[config.mk]
export PLATFORM = ihp-sg13g2
export DESIGN_NAME = disp_axiarb
export DESIGN_NICKNAME = d
export VERILOG_FILES = /design/src/rtl/disp_pkg.sv /design/src/rtl/disp_arbpri.sv /design/src/rtl/disp_axiarb.sv
export SDC_FILE = /design/constraint.sdc
export NUM_CORES = 1
export LEC_CHECK = 0
export ABC_AREA = 0
export BUFFER_PORTS_ARGS = -buffer_cell sg13g2_buf_2
export CORE_MARGIN = 22
export CORE_UTILIZATION = 32
export CTS_CLUSTER_DIAMETER = 40
export CTS_CLUSTER_SIZE = 7
export DETAILED_ROUTE_END_ITERATION = 8
export PLACE_DENSITY = 0.82
export SLEW_MARGIN = 20
export SYNTH_ARGS = -nofsm -noshare
export SYNTH_HDL_FRONTEND = slang
export SYNTH_SLANG_ARGS = --single-unit
[constraint.sdc]
create_clock -name ACLK -period 1.23 [get_ports ACLK]
set_input_delay 0.0615 -clock ACLK [delete_from_list [all_inputs] [get_ports ACLK]]
set_output_delay 0.0615 -clock ACLK [all_outputs]
set_load 0.05 [all_outputs]
[src/rtl/disp_pkg.sv]
// Shared encodings and defaults for the display/draw VRAM read arbiter.
package disp_pkg;

  // One-hot FSM encoding: a single burst in flight at any time.
  typedef enum logic [2:0] {
    S_IDLE = 3'b001,
    S_ADDR = 3'b010,
    S_DATA = 3'b100
  } state_t;

  // One-hot ownership codes driven on GRANT.
  localparam logic [1:0] GRANT_NONE = 2'b00;
  localparam logic [1:0] GRANT_M0   = 2'b01;
  localparam logic [1:0] GRANT_M1   = 2'b10;

  // Consecutive M0 grants tolerated while M1 waits.
  localparam int STARVE_MAX_DEF = 4;

  // Starvation counter width; never narrower than one bit.
  function automatic int cnt_width(input int max_val);
    return (max_val < 1) ? 1 : $clog2(max_val + 1);
  endfunction

endpackage

[src/rtl/disp_arbpri.sv]
// Combinational winner pick: M0 over M1, unless M1 has waited out its budget.
module disp_arbpri
  import disp_pkg::*;
#(
  parameter int STARVE_MAX = STARVE_MAX_DEF,
  parameter int CW         = cnt_width(STARVE_MAX)
) (
  input  logic          m0_req,
  input  logic          m1_req,
  input  logic [CW-1:0] starve_cnt,
  output logic [1:0]    pick,
  output logic          forced
);

  logic at_limit;

  assign at_limit = (starve_cnt == CW'(STARVE_MAX));

  // Priority select; forced marks an M1 win that overrode a pending M0.
  always_comb begin
    pick   = GRANT_NONE;
    forced = 1'b0;
    if (m1_req && at_limit) begin
      pick   = GRANT_M1;
      forced = m0_req;
    end else if (m0_req) begin
      pick = GRANT_M0;
    end else if (m1_req) begin
      pick = GRANT_M1;
    end
  end

endmodule

[src/rtl/disp_axiarb.sv]
// Two-requester AXI read-channel arbiter in front of the VRAM slave.
module disp_axiarb
  import disp_pkg::*;
#(
  parameter int STARVE_MAX = STARVE_MAX_DEF
) (
  input  logic        ACLK,
  input  logic        ARSTN,
  input  logic [31:0] M0_ARADDR,
  input  logic        M0_ARVALID,
  output logic        M0_ARREADY,
  output logic [31:0] M0_RDATA,
  output logic        M0_RLAST,
  output logic        M0_RVALID,
  input  logic        M0_RREADY,
  input  logic [31:0] M1_ARADDR,
  input  logic        M1_ARVALID,
  output logic        M1_ARREADY,
  output logic [31:0] M1_RDATA,
  output logic        M1_RLAST,
  output logic        M1_RVALID,
  input  logic        M1_RREADY,
  output logic [31:0] ARADDR,
  output logic        ARVALID,
  input  logic        ARREADY,
  input  logic [31:0] RDATA,
  input  logic        RLAST,
  input  logic        RVALID,
  output logic        RREADY,
  output logic [1:0]  GRANT,
  output logic        STARVED
);

  localparam int CW = cnt_width(STARVE_MAX);

  state_t        state_reg, state_next;
  logic [1:0]    grant_reg, grant_next;
  logic [CW-1:0] starve_cnt_reg, starve_cnt_next;
  logic          starved_reg, starved_next;
  logic          run_reg;
  logic [1:0]    pick;
  logic          forced;
  logic          in_addr, in_data;

  disp_arbpri #(
    .STARVE_MAX(STARVE_MAX),
    .CW        (CW)
  ) u_arbpri (
    .m0_req    (M0_ARVALID),
    .m1_req    (M1_ARVALID),
    .starve_cnt(starve_cnt_reg),
    .pick      (pick),
    .forced    (forced)
  );

  assign in_addr = (state_reg == S_ADDR);
  assign in_data = (state_reg == S_DATA);

  // Address channel: only the owner reaches the slave, only in S_ADDR.
  assign ARADDR     = grant_reg[0] ? M0_ARADDR : (grant_reg[1] ? M1_ARADDR : 32'h0);
  assign ARVALID    = in_addr & ((grant_reg[0] & M0_ARVALID) | (grant_reg[1] & M1_ARVALID));
  assign M0_ARREADY = in_addr & grant_reg[0] & ARREADY;
  assign M1_ARREADY = in_addr & grant_reg[1] & ARREADY;

  // Read channel: data fans out to both, handshake signals to the owner only.
  assign M0_RDATA  = RDATA;
  assign M1_RDATA  = RDATA;
  assign M0_RVALID = in_data & grant_reg[0] & RVALID;
  assign M1_RVALID = in_data & grant_reg[1] & RVALID;
  assign M0_RLAST  = in_data & grant_reg[0] & RLAST;
  assign M1_RLAST  = in_data & grant_reg[1] & RLAST;
  assign RREADY    = in_data & ((grant_reg[0] & M0_RREADY) | (grant_reg[1] & M1_RREADY));

  assign GRANT   = grant_reg;
  assign STARVED = starved_reg;

  // Hold off arbitration for one edge after reset release.
  always_ff @(posedge ACLK or negedge ARSTN) begin
    if (!ARSTN) run_reg <= 1'b0;
    else        run_reg <= 1'b1;
  end

  // FSM, ownership, starvation counter and pulse registers.
  always_ff @(posedge ACLK or negedge ARSTN) begin
    if (!ARSTN) begin
      state_reg      <= S_IDLE;
      grant_reg      <= GRANT_NONE;
      starve_cnt_reg <= '0;
      starved_reg    <= 1'b0;
    end else begin
      state_reg      <= state_next;
      grant_reg      <= grant_next;
      starve_cnt_reg <= starve_cnt_next;
      starved_reg    <= starved_next;
    end
  end

  // Next-state: grant on request, advance on AR handshake, release on last beat.
  always_comb begin
    state_next      = state_reg;
    grant_next      = grant_reg;
    starve_cnt_next = starve_cnt_reg;
    starved_next    = 1'b0;
    case (state_reg)
      S_IDLE: begin
        if (run_reg && (M0_ARVALID || M1_ARVALID)) begin
          state_next   = S_ADDR;
          grant_next   = pick;
          starved_next = forced;
          if (pick == GRANT_M1)
            starve_cnt_next = '0;
          else if (M1_ARVALID && (starve_cnt_reg != CW'(STARVE_MAX)))
            starve_cnt_next = starve_cnt_reg + CW'(1);
        end
      end
      S_ADDR: begin
        if (ARVALID && ARREADY)
          state_next = S_DATA;
      end
      S_DATA: begin
        if (RVALID && RREADY && RLAST) begin
          state_next = S_IDLE;
          grant_next = GRANT_NONE;
        end
      end
      default: begin
        state_next = S_IDLE;
        grant_next = GRANT_NONE;
      end
    endcase
  end

endmodule

[ihp-sg13g2_excerpts/config.mk]
# Excerpt of ihp-sg13g2/config.mk
# The design's config.mk overrides what is set with ?=.
export DONT_USE_CELLS += \
sg13g2_lgcp_1 \
sg13g2_sighold \
sg13g2_slgcp_1 \
sg13g2_dfrbp_2
export IO_PLACER_V ?= Metal2
export IO_PLACER_H ?= Metal3
export CORE_MARGIN ?= 17.5
export PLACE_DENSITY ?= 0.65
export MIN_ROUTING_LAYER    ?= Metal2
export MAX_ROUTING_LAYER    ?= Metal5
[ihp-sg13g2_excerpts/tech.lef]
# Excerpt of ihp-sg13g2/lef/sg13g2_tech.lef
LAYER Metal1
  TYPE ROUTING ;
  DIRECTION HORIZONTAL ;
  PITCH 0.42 ;
  WIDTH 0.16 ;
END Metal1
LAYER Metal2
  TYPE ROUTING ;
  DIRECTION VERTICAL ;
  PITCH 0.48 ;
  WIDTH 0.20 ;
END Metal2
LAYER Metal3
  TYPE ROUTING ;
  DIRECTION HORIZONTAL ;
  PITCH 0.42 ;
  WIDTH 0.20 ;
END Metal3
LAYER Metal4
  TYPE ROUTING ;
  DIRECTION VERTICAL ;
  PITCH 0.48 ;
  WIDTH 0.20 ;
END Metal4
LAYER Metal5
  TYPE ROUTING ;
  DIRECTION HORIZONTAL ;
  PITCH 0.42 ;
  WIDTH 0.20 ;
END Metal5
# Excerpt of ihp-sg13g2/lef/sg13g2_stdcell.lef
SITE CoreSite
  CLASS CORE ;
  SIZE 0.48 BY 3.78 ;
END CoreSite
[ihp-sg13g2_excerpts/setRC.tcl]
# Excerpt of ihp-sg13g2/setRC.tcl
# kohm/um and pF/um, for estimates until the routed wires are extracted.
set_layer_rc -layer Metal2 -resistance 2.53519E-03 -capacitance 1.69121E-04
set_layer_rc -layer Metal3 -resistance 1.54329E-03 -capacitance 1.82832E-04
set_layer_rc -layer Metal4 -resistance 6.31424E-04 -capacitance 1.66454E-04
set_layer_rc -layer Metal5 -resistance 6.84051E-04 -capacitance 8.57431E-05
set_wire_rc -signal -resistance 2.07259E-03 -capacitance 1.73072E-04
set_wire_rc -clock -resistance 2.48603E-03 -capacitance 1.44812E-04
[ihp-sg13g2_excerpts/cells.lib]
/* An excerpt, not the whole library; the values are those that the flow read. Cells: for some kinds
   of gate, the type with the most instances after synthesis of the first run. Some cells of the
   worst setup path after layout of the first run are included. Some of that path's arcs have their
   delay table, with only the index points near the path's slews and loads. Where several tables fit
   an arc's edges, the slowest sets its delay; tables that set no delay on this path are left out.
   Further tables are examples, with their first few index points only. Everything else is left out.
   */
/* ihp-sg13g2/lib/sg13g2_stdcell_typ_1p20V_25C.lib */
library (sg13g2_stdcell_typ_1p20V_25C) {
  delay_model : table_lookup;
  capacitive_load_unit (1,pf);
  leakage_power_unit : "1pW";
  time_unit : "1ns";
  voltage_unit : "1V";
  nom_temperature : 25;
  nom_voltage : 1.2;
  operating_conditions (sg13g2_stdcell_typ_1p20V_25C) {
    process : 1;
    temperature : 25;
    voltage : 1.2;
  }
  power_lut_template (POWER_7x7ds1) {
    variable_1 : input_transition_time;
    variable_2 : total_output_net_capacitance;
  }
  lu_table_template (TIMING_DELAY_7x7ds1) {
    variable_1 : input_net_transition;
    variable_2 : total_output_net_capacitance;
  }
  cell (sg13g2_a22oi_1) {
    area : 10.8486;
    cell_leakage_power : 138.865;
    pin (Y) {
      direction : "output";
      function : "!((A1*A2)+(B1*B2))";
      timing () {
        related_pin : "B1";
        timing_sense : negative_unate;
        timing_type : combinational;
        when : "(A1 * !A2)";
        cell_fall (TIMING_DELAY_7x7ds1) {
          index_1 ("0.0966, 0.174");
          index_2 ("0.001, 0.0234");
          values ( \
            "0.0650739, 0.169775", \
            "0.0807496, 0.201356" \
          );
        }
      }
      internal_power () {
        related_pin : "B2";
        rise_power (POWER_7x7ds1) {
          index_1 ("0.0186, 0.0966, 0.174");
          index_2 ("0.001, 0.0234");
          values ( \
            "0.00281697, 0.00308297", \
            "0.0025287, 0.00283682", \
            "0.00258575, 0.00281569" \
          );
        }
      }
    }
    pin (A1) {
      direction : "input";
      capacitance : 0.00310361;
    }
    pin (A2) {
      direction : "input";
      capacitance : 0.00309569;
    }
    pin (B1) {
      direction : "input";
      capacitance : 0.00303787;
    }
    pin (B2) {
      direction : "input";
      capacitance : 0.00301539;
    }
  }
  cell (sg13g2_buf_1) {
    area : 7.2576;
    cell_leakage_power : 110.317;
    pin (X) {
      direction : "output";
      function : "A";
      timing () {
        related_pin : "A";
        timing_sense : positive_unate;
        timing_type : combinational;
        cell_rise (TIMING_DELAY_7x7ds1) {
          index_1 ("0.0966, 0.174");
          index_2 ("0.0234, 0.039");
          values ( \
            "0.149228, 0.192875", \
            "0.170779, 0.214343" \
          );
        }
      }
      internal_power () {
        related_pin : "A";
        rise_power (POWER_7x7ds1) {
          index_1 ("0.0186, 0.0966");
          index_2 ("0.001, 0.0234, 0.039");
          values ( \
            "0.00571442, 0.00612442, 0.00611389", \
            "0.00544305, 0.00577911, 0.00585591" \
          );
        }
      }
    }
    pin (A) {
      direction : "input";
      capacitance : 0.00226339;
    }
  }
  cell (sg13g2_buf_2) {
    area : 9.072;
    pin (X) {
      direction : "output";
      function : "A";
      timing () {
        related_pin : "A";
        timing_sense : positive_unate;
        timing_type : combinational;
        cell_rise (TIMING_DELAY_7x7ds1) {
          index_1 ("0.0186, 0.0966");
          index_2 ("0.0468, 0.078");
          values ( \
            "0.126202, 0.169967", \
            "0.164723, 0.20844" \
          );
        }
      }
    }
    pin (A) {
      direction : "input";
      capacitance : 0.00261926;
    }
  }
  cell (sg13g2_dfrbpq_1) {
    area : 48.9888;
    pin (Q) {
      direction : "output";
      function : "IQ";
      timing () {
        related_pin : "CLK";
        timing_sense : non_unate;
        timing_type : rising_edge;
        cell_rise (TIMING_DELAY_7x7ds1) {
          index_1 ("0.0186, 0.0966");
          index_2 ("0.0234, 0.039");
          values ( \
            "0.221556, 0.264872", \
            "0.259702, 0.303134" \
          );
        }
      }
    }
    pin (CLK) {
      direction : "input";
      capacitance : 0.00276968;
    }
    pin (D) {
      direction : "input";
      capacitance : 0.00141962;
    }
    pin (RESET_B) {
      direction : "input";
      capacitance : 0.00508666;
    }
    ff (IQ,IQN) {
      clear : "RESET_B'";
      clocked_on : "CLK";
      next_state : "D";
    }
  }
  cell (sg13g2_inv_1) {
    area : 5.4432;
    cell_leakage_power : 63.0032;
    pin (Y) {
      direction : "output";
      function : "!(A)";
      timing () {
        related_pin : "A";
        timing_sense : negative_unate;
        timing_type : combinational;
        cell_rise (TIMING_DELAY_7x7ds1) {
          index_1 ("0.0186, 0.0966");
          index_2 ("0.001, 0.0234");
          values ( \
            "0.0205647, 0.0848969", \
            "0.0398334, 0.127379" \
          );
        }
      }
    }
    pin (A) {
      direction : "input";
      capacitance : 0.00286745;
    }
  }
  cell (sg13g2_nor2b_2) {
    area : 12.7008;
    pin (Y) {
      direction : "output";
      function : "!(A+!B_N)";
      timing () {
        related_pin : "B_N";
        timing_sense : positive_unate;
        timing_type : combinational;
        cell_rise (TIMING_DELAY_7x7ds1) {
          index_1 ("0.0966, 0.174");
          index_2 ("0.001, 0.0468");
          values ( \
            "0.116584, 0.252127", \
            "0.14183, 0.278166" \
          );
        }
      }
    }
    pin (A) {
      direction : "input";
      capacitance : 0.00567165;
    }
    pin (B_N) {
      direction : "input";
      capacitance : 0.00268047;
    }
  }
}
* The excerpt's cells in the synthesized netlist of the first run
Instances and area:
- buf_1 | count 69, total area 500.8 um^2
- a22oi_1 | count 35, total area 379.7 um^2
- inv_1 | count 32, total area 174.2 um^2
- dfrbpq_1 | count 10, total area 489.9 um^2
- buf_2 | count 3, total area 27.2 um^2
- other types (19) | count 60, total area 615.1 um^2
- total | count 209, total area 2186.8 um^2

* Cell delays on the worst setup path of the routed design of the first run
Extracted parasitics: loads include the wires, and delays are computed at the effective capacitance, not at the whole load.
Start of the path: path kind register to output, clock arrival at the launching flip-flop 0.1643 ns
Arcs:
- dfrbpq_1 | pins CLK -> Q, edge in and out rise -> rise, wire delay to the input 0.0000 ns, slew at the input 0.0387 ns, fanout 7, load 0.0287 pF, arc delay 0.2458 ns, arrival at the output 0.4102 ns
- nor2b_2 | pins B_N -> Y, edge in and out rise -> rise, wire delay to the input 0.0002 ns, slew at the input 0.1221 ns, fanout 7, load 0.0270 pF, arc delay 0.2018 ns, arrival at the output 0.6121 ns
- buf_1 | pins A -> X, edge in and out rise -> rise, wire delay to the input 0.0001 ns, slew at the input 0.1347 ns, fanout 6, load 0.0278 pF, arc delay 0.1720 ns, arrival at the output 0.7842 ns
- a22oi_1 | pins B1 -> Y, edge in and out rise -> fall, wire delay to the input 0.0002 ns, slew at the input 0.1197 ns, fanout 1, load 0.0068 pF, arc delay 0.0981 ns, arrival at the output 0.8825 ns
- inv_1 | pins A -> Y, edge in and out fall -> rise, wire delay to the input 0.0001 ns, slew at the input 0.0800 ns, fanout 1, load 0.0044 pF, arc delay 0.0483 ns, arrival at the output 0.9308 ns
- buf_2 | pins A -> X, edge in and out rise -> rise, wire delay to the input 0.0000 ns, slew at the input 0.0372 ns, fanout 1, load 0.0576 pF, arc delay 0.1498 ns, arrival at the output 1.0807 ns
At the end point: arrival time 1.0818 ns, required time 1.1685 ns, path slack 0.0867 ns

==> results.toml, run 1 <==
[outcome]
status = "finished, final reports clean"

[clock_network]
clockBufferDepth = 2
clock-sinks = 10
htree_num_levels = 1
cts_buffers = 3
cts_setup_buffers = 0
clk_pin_slew_ps = 40
cts-root-buf = "buf_4"
clock_latency_ps = 170
tritoncts = "built"

[synthesis]
synth_top_area_frac = 0.229
yosysSeqAreaShare = 0.224
synth_most_common_cell = "buf_1"
synth_mux_area_frac = 0.0166
yosysTopAreaCell = "buf_1"
ys_warn_count = 1
avgSynthCellArea_sq_um = 10.5
synthTopCellsByCount = "69 x buf_1, 35 x a22oi_1, 32 x inv_1"
synth-simple-area-share = 0.185
synth_flop_cell = "dfrbpq_1"
synth_xor_area_frac = 0
netlist-cell-type-count = 24
synth-compound-area-share = 0.229
syn_area_sq_um = 2190
syn_inst = 209
synth_area_leaders = "buf_1 23%, dfrbpq_1 22%, a22oi_1 17%, inv_1 8.0%, and2_1 4.1%"
synth_comb_area_leader = "buffers and inverters"
synth_nets = 314
ys_seq_elements = 10

[worst_setup_path]
cp-start-kind = "flip-flop"
rrSetupSlack_ps = 230
crit_path_start = "GRANT[1]$_DFFE_PN0P_"
arrival_ps = 1080
reg2reg_to = "GRANT[1]$_DFFE_PN0P_"
slowest_stage = "dfrbpq_1"
critPathMaxStageDelay_ps = 250
reg2reg_depth = 4
crit_fanout = 7
end_kind = "primary output"
crit_required_ps = 1170
r2r_start = "state_reg[2]$_DFFE_PN0P_"
critPathKind = "flip-flop to primary output"
crit_end = "ARADDR[4]"
path_cells = "nor2b_2 > buf_1 > a22oi_1 > inv_1 > buf_2"

[route]
route.metal4.wl_microns = 107
metal2_length_mm = 3.51
drt_iter0_drc = 55
dr.pass1.iters = 4
drc_errors = 0
wl_metal3_mm = 3.43
ant_nets = 0
wl_mm = 7.05
wl_per_cell_microns = 26.1
num_vias = 1378
vias_per_cell = 5.10

[cells_and_area]
n_fill_cell = 431
final_nets = 377
drive_gt1_frac = 0.459
diodes = 0
syn2layout_area_growth_pct = 29.2
fin_area_sq_um = 2830

[die]
row_count = 21
nWellTaps = 0
die_y_microns = 127
ios = 212
start_util = 0.334
die_width_microns = 127
coreArea_sq_um = 6550
dieArea_sq_um = 16100

[placement]
hpwlAfterDp_mm = 6.34
placed_cell_area_sq_um = 2770
gp_congestion = 0.605
port_buffers = 115

[timing]
min_period_ps = 1140
maxSlewViolCount = 0
skew_ps = 0.841
fmax_mhz = 875
slew_headroom = 0.908
holdWs_ps = 71.8
rsz0062_at_grt = "no"
setup_violations = 0
fin_crit_sh = 0.930
fin_tns_setup_ps = 0
drv_fanout = 0
finalHoldViolCount = 0
tightest_slew_ps = 231

[global_routing]
grt-ovfl-total = 0
gr-usage-all-layers = 0.0550
antenna_found_initial = 0
grt_start_max_net_pins = 9
grt_pass1_wl_mm = 9.74
grt_pass1_vias = 1432

[pwr]
power_leakage_nw = 248
p_per_area_nw_per_um2 = 871
ir_worst_vdd_v = 0.00612

[min_path]
hp-class = "input pin to async pin"

[run]
maxCapViolations = 0
[stage by stage]
step                cells   util  setup WS [ps]  power (mW)
global placement      267  0.423            213        2.27
global route          270  0.431           9.16        2.60
detailed placement    267  0.423            175        2.30
finish                270  0.431           86.7        2.46
floorplan             209      -           51.4        2.07
CTS                   270  0.431           58.9        2.46
[kinds of logic (layout without fill, tap and decap cells)]
kind of cell,count (synthesis),in the layout
flip-flops,10,10
AND/OR/NAND/NOR,43,43
buffers and inverters,105,166
AO/OA/AOI/OAI,48,48
other,1,1
multiplexers,2,2
[repair_timing]
item                       CTS  global route
resized for setup            1             3
pin swaps                    0             0
setup endpoints to repair    9            11
hold buffers                 0             0
[worst max-delay path, delay by kind of cell (launching register included)]
kind	cells	cell delay (ps)
buffers and inverters	3	370
flip-flops	1	250
AND/OR/NAND/NOR	1	200
AO/OA/AOI/OAI	1	100
[layout make-up]
class | instances | area [sq um] | share of cell area
clock buffers | 3 | 43.5 | 0.0154
flip-flops and latches | 10 | 490 | 0.173
multi-input cells | 93 | 947 | 0.335
repair buffers | 131 | 1160 | 0.412
tie cells | 1 | 7.26 | 0.00257
inverters | 32 | 174 | 0.0616
[per-layer routing]
metal / part of all wire / GRT usage
Metal2: 0.50 / 0.128
Metal3: 0.49 / 0.0948
Metal4: 0.015 / 0.00178
Metal5: 0 / 0
[power breakdown]
part           switching, mW  internal [mW]  total, mW
clock network         0.0682         0.0894      0.158
logic                   1.10          0.545       1.65
registers             0.0763          0.583      0.660
[placed cells by master, fill, tap and decap left out]
| master | Yosys | routed |
|---|---|---|
| nor2_1 | 3 | 3 |
| and2_1 | 10 | 10 |
| or3_1 | 1 | 1 |
| buf_4 | 0 | 3 |
| tiehi | 1 | 1 |
| and3_1 | 3 | 3 |
| nor3_2 | 1 | 1 |
| buf_2 | 3 | 118 |
| buf_1 | 69 | 13 |
| nor2b_1 | 5 | 4 |
| mux2_1 | 2 | 2 |
| nand2b_1 | 6 | 6 |
| nand2b_2 | 1 | 1 |
| dfrbpq_1 | 10 | 10 |
| nor2b_2 | 0 | 1 |
| nand2_1 | 7 | 7 |
| nand3_1 | 1 | 1 |
| a22oi_1 | 35 | 35 |
| inv_1 | 32 | 32 |
| a21oi_1 | 3 | 3 |
| nor4_1 | 1 | 1 |
| o21ai_1 | 9 | 9 |
| a21o_1 | 1 | 1 |
| nor3_1 | 2 | 2 |
| nand4_1 | 2 | 2 |
[worst min-delay path by stage]
stage | start | to
finish | ARSTN | run_reg$_DFF_PN0_
global route | ARSTN | run_reg$_DFF_PN0_
CTS | ARSTN | run_reg$_DFF_PN0_
detailed placement | RDATA[7] | M0_RDATA[7]
global placement | RDATA[7] | M0_RDATA[7]
floorplan | ARSTN | GRANT[0]$_DFFE_PN0P_
(Power assumes the default switching activity.)
==> inputs of run 2 (changes only) <==
==> constraint.sdc (replaced) <==
create_clock -name ACLK -period 1.2 [get_ports ACLK]
set_input_delay 0.06 -clock ACLK [delete_from_list [all_inputs] [get_ports ACLK]]
set_output_delay 0.06 -clock ACLK [all_outputs]
set_load 0.05 [all_outputs]
==> run 2 against run 1 <==
Register-to-register slack lost 60 ps; via count shrank 1.2%; design area grew 0.96%; total power grew 3.6%; sequential share of layout area shrank 0.17 points; count of clock-buffer cells in the layout is the same; sequential power is essentially flat; global-route usage grew 0.051 points; clock power is essentially flat; critical path type unchanged; highest routed layer unchanged.
==> results.toml, run 2 (synthesis results as in run 1) <==
[placement]
port_buffers = 115
gp_congestion = 0.616
place_ws_ps = 186
hpwlAfterDp_mm = 6.39

[timing]
min_period_ps = 1130
drv_fanout = 0
fin_tns_setup_ps = 0
setup_slack_ps = 73.7
fin_crit_sh = 0.939
tightest_slew_ps = 199
holdWs_ps = 120
rsz0062_at_grt = "no"
skew_ps = 0.690
setup_violations = 0
maxSlewViolCount = 0
slew_headroom = 0.920
finalHoldViolCount = 0
fmax_mhz = 888

[die]
start_util = 0.334
dieArea_sq_um = 16100
die_width_microns = 127
nWellTaps = 0
ios = 212
row_count = 21
die_y_microns = 127
coreArea_sq_um = 6550

[route]
top_layer_used = "Metal4"
wl_metal3_mm = 3.43
metal2_length_mm = 3.59
wl_mm = 7.10
wl_per_cell_microns = 26.4
route.metal4.wl_microns = 81
dr.pass1.iters = 4
drt_iter0_drc = 35
vias_per_cell = 5.06
drc_errors = 0
num_vias = 1361
ant_nets = 0

[clock_network]
clock_latency_ps = 160
cts_buffers = 3
clock-sinks = 10
htree_num_levels = 1
cts-root-buf = "buf_4"
clk_pin_slew_ps = 40
clockBufferDepth = 2
tritoncts = "built"

[worst_setup_path]
end_kind = "primary output"
critPathKind = "flip-flop to primary output"
arrival_ps = 1070
cp-start-kind = "flip-flop"
crit_required_ps = 1140
rrSetupSlack_ps = 170
crit_fanout = 7

[pwr]
power_leakage_nw = 247
p_per_area_nw_per_um2 = 894
ir_worst_vdd_v = 0.00480

[cells_and_area]
final_cell_mix = "115 x buf_2, 35 x a22oi_1, 32 x inv_1"
drive_gt1_frac = 0.461
diodes = 0
layout_commonest_cell = "buf_2"
final_nets = 376
syn2layout_area_growth_pct = 30.4

[global_routing]
grt_pass1_wl_mm = 9.67
grt_start_max_net_pins = 9
grt_pass1_vias = 1352
gr-usage-all-layers = 0.0555
antenna_found_initial = 0
grt-ovfl-total = 0

[min_path]
hp-class = "input pin to async pin"

[outcome]
status = "finished, final reports clean"

[run]
maxCapViolations = 0
run 2: worst max-delay path: stages, from the launching register on:
cell and delay (ps):
dfrbpq_1 250, nor2b_1 190, and2_1 130, and2_1 100, and2_1 90, buf_2 150
run 2: area by class of cell:
type	instances	area, sq um
Sequential cell	10	490
Tie cell	1	7.26
Inverter	32	174
Clock buffer	3	43.5
Multi-Input combinational cell	93	947
Timing Repair Buffer	130	1190
Fill cell	437	3700
run 2: stage by stage:
step / utilization / power, mW / std cells / area [sq um]
after floorplan: - / 2.12 / 209 / 2190
after CTS: 0.435 / 2.56 / 269 / 2850
after detailed placement: 0.428 / 2.40 / 266 / 2810
after global placement: 0.428 / 2.37 / 266 / 2810
final: 0.435 / 2.55 / 269 / 2850
after global routing: 0.435 / 2.68 / 269 / 2850
run 2: worst paths after layout:
path	from	endpoint	cells after the start
setup / recovery	state_reg[2]$_DFFE_PN0P_	M1_RLAST	5
hold / removal	ARSTN	starve_cnt_reg[0]$_DFFE_PN0P_	1
setup reg to reg	state_reg[2]$_DFFE_PN0P_	GRANT[0]$_DFFE_PN0P_	4
hold reg to reg	starve_cnt_reg[2]$_DFFE_PN0P_	starve_cnt_reg[2]$_DFFE_PN0P_	2
max in group asynchronous	ARSTN	state_reg[2]$_DFFE_PN0P_	2
min in group ACLK	RDATA[23]	M0_RDATA[23]	0
run 2: power breakdown:
| part | internal [mW] | total (mW) | switching [mW] |
|---|---|---|---|
| clock | 0.0915 | 0.156 | 0.0646 |
| sequential | 0.598 | 0.663 | 0.0655 |
| combinational | 0.585 | 1.73 | 1.15 |
| total | 1.27 | 2.55 | 1.28 |
run 2: layer usage:
metal | track usage | up-vias
Metal1 | - | 754
Metal2 | 0.127 | 591
Metal3 | 0.0973 | 16
Metal4 | 0.00178 | 0
Metal5 | 0 | -
run 2: repair_timing:
item                                    4_1_cts  5_1_grt
resized for setup                             0        1
hold endpoints to repair                      0        0
setup buffers                                 0        0
hold buffers                                  0        0
endpoints found under the setup margin        0       22
==> inputs of run 3 (changes only) <==
--- a/config.mk
+++ b/config.mk
@@ -16,4 +16,5 @@
 export SLEW_MARGIN = 20
 export SYNTH_ARGS = -nofsm -noshare
 export SYNTH_HDL_FRONTEND = slang
+export SYNTH_HIERARCHICAL = 1
 export SYNTH_SLANG_ARGS = --single-unit
==> run 3 against run 2 <==
Highest routed layer unchanged; flip-flop and latch count unchanged; setup slack worse by 14 ps; non-clock buffer count down 1; largest cell class unchanged; design area up 0.57%; via count up 7.5%; critical endpoint is now M0_RVALID.
==> results.toml, run 3 <==
[outcome]
status = "finished, final reports clean"

[cells_and_area]
syn2layout_area_growth_pct = 31.1
layout_commonest_cell = "buf_2"
final_cell_mix = "120 x buf_2, 37 x inv_1, 36 x a22oi_1"
diodes = 0
drive_gt1_frac = 0.471
final_nets = 381
fin_area_sq_um = 2870

[route]
top_layer_used = "Metal4"
metal2_length_mm = 3.34
dr.pass1.iters = 4
route.metal4.wl_microns = 107
wl_per_cell_microns = 27.2
vias_per_cell = 5.34
num_vias = 1463
wl_metal3_mm = 4.00
drt_iter0_drc = 58
wl_mm = 7.45
drc_errors = 0
ant_nets = 0

[timing]
fin_crit_sh = 0.951
setup_violations = 0
slew_headroom = 0.897
maxSlewViolCount = 0
finalHoldViolCount = 0
drv_fanout = 0
skew_ps = 3.21
tightest_slew_ps = 259
min_period_ps = 1140
fmax_mhz = 877

[clock_network]
cts_buffers = 3
clockBufferDepth = 2
clk_pin_slew_ps = 40
clock_latency_ps = 160
clock-sinks = 10
tritoncts = "built"
htree_num_levels = 1
cts.hold.buffers_added = 0
cts-root-buf = "buf_4"

[die]
coreArea_sq_um = 6550
nWellTaps = 0
dieArea_sq_um = 16100
die_y_microns = 127
row_count = 21
die_width_microns = 127
ios = 212
start_util = 0.334

[synthesis]
synth_flop_cell = "dfrbpq_1"
netlist-cell-type-count = 25
yosysTopAreaCell = "buf_1"
ys_seq_elements = 10
synth_most_common_cell = "buf_1"
synth_nets = 318
synthTopCellsByCount = "70 x buf_1, 37 x inv_1, 36 x a22oi_1"
syn_area_sq_um = 2190
syn_inst = 213
synth_top_area_frac = 0.232
synth_area_leaders = "buf_1 23%, dfrbpq_1 22%, a22oi_1 18%, inv_1 9.2%, and2_1 3.7%"
yosysSeqAreaShare = 0.224
ys_warn_count = 4
avgSynthCellArea_sq_um = 10.3

[placement]
hpwlAfterDp_mm = 6.69
placed_cell_area_sq_um = 2820
gp_congestion = 0.621
port_buffers = 115

[pwr]
power_leakage_nw = 246
power.total_mw = 0.690
ir_worst_vdd_v = 0.00185
p_per_area_nw_per_um2 = 240

[worst_setup_path]
crit_fanout = 7
r2r_start = "starve_cnt_reg[0]$_DFFE_PN0P_"
end_kind = "primary output"
critPathKind = "flip-flop to primary output"
crit_required_ps = 1140
reg2reg_to = "starve_cnt_reg[2]$_DFFE_PN0P_"
cp-start-kind = "flip-flop"
arrival_ps = 1080
reg2reg_depth = 6
rrSetupSlack_ps = 120

[global_routing]
antenna_found_initial = 0
gr-usage-all-layers = 0.0575
grt_pass1_vias = 1397
grt_pass1_wl_mm = 10.1
grt_start_max_net_pins = 9
grt-ovfl-total = 0

[min_path]
hp-class = "input pin to async pin"

[run]
maxCapViolations = 0
[run 3: changes by cell type in the layout (fill, tap and decap cells not counted), moves of 2 or more]
cell	before	now
buf_2	115	120
inv_1	32	37
buf_1	12	9
nor2b_1	4	7
nor4_2	0	3
o21ai_1	9	6
buf_8	2	0
mux2_1	2	0
nand2_1	7	9
nand2b_1	6	4
nand4_1	2	0
or2_1	0	2
[run 3: worst max path at each step]
stage                                             start                       endpoint  slack, ps  cells past startpoint
after detailed placement  starve_cnt_reg[0]$_DFFE_PN0P_  starve_cnt_reg[2]$_DFFE_PN0P_        130                      6
after floorplan           starve_cnt_reg[0]$_DFFE_PN0P_  starve_cnt_reg[1]$_DFFE_PN0P_        150                      6
after global routing               GRANT[1]$_DFFE_PN0P_                      ARADDR[5]         -1                      6
after CTS                          GRANT[0]$_DFFE_PN0P_                     ARADDR[22]         60                      5
final                          state_reg[2]$_DFFE_PN0P_                      M0_RVALID         60                      5
after global placement    starve_cnt_reg[0]$_DFFE_PN0P_  starve_cnt_reg[2]$_DFFE_PN0P_        180                      6
[run 3: cell families (layout without fill, tap and decap cells)]
kind of cell,count (synthesis),in the layout,share of synthesized area
buffers and inverters,108,169,0.328
AO/OA/AOI/OAI,47,47,0.228
AND/OR/NAND/NOR,47,47,0.216
flip-flops,10,10,0.224
other,1,1,0.00332
[run 3: where the power goes]
part | total (mW) | internal, mW | switching, mW
clock | 0.156 | 0.0915 | 0.0645
combinational | 0.0973 | 0.0638 | 0.0335
sequential | 0.436 | 0.436 | 0.000236
total | 0.690 | 0.591 | 0.0983
[run 3: metrics by stage]
stage	TNS [ps]	util	instances	hold WS [ps]	worst slack, ps
3_3_place_gp	0	0.430	271	120	182
3_5_place_dp	0	0.430	271	120	132
5_1_grt	-1.30	0.438	274	120	-1.30
6_report	0	0.438	274	113	59.3
2_1_floorplan	0	-	213	157	154
4_1_cts	0	0.437	274	116	63.0
[run 3: critical path: stages, from the launching register on]
cell      delay (ps)
dfrbpq_1         250
nor2b_1          150
and2_1           160
and2_1           120
and2_1            90
buf_2            150
[run 3: area by class of cell]
cell class / instances / area, sq um
clock buffer: 3 / 43.5
fill: 425 / 3680
inverter: 37 / 201
multi-input combinational: 94 / 974
sequential: 10 / 490
tie: 1 / 7.26
timing repair buffer: 129 / 1150
[run 3: what timing repair did]
action	CTS	global route
resized for setup	0	5
setup endpoints to repair	0	9
setup buffers	0	0
[run 3: per-layer routing]
| metal | up-vias | global-route usage |
|---|---|---|
| Metal5 | - | 0 |
| Metal4 | 0 | 0.000593 |
| Metal3 | 24 | 0.106 |
| Metal2 | 667 | 0.126 |
| Metal1 | 772 | - |
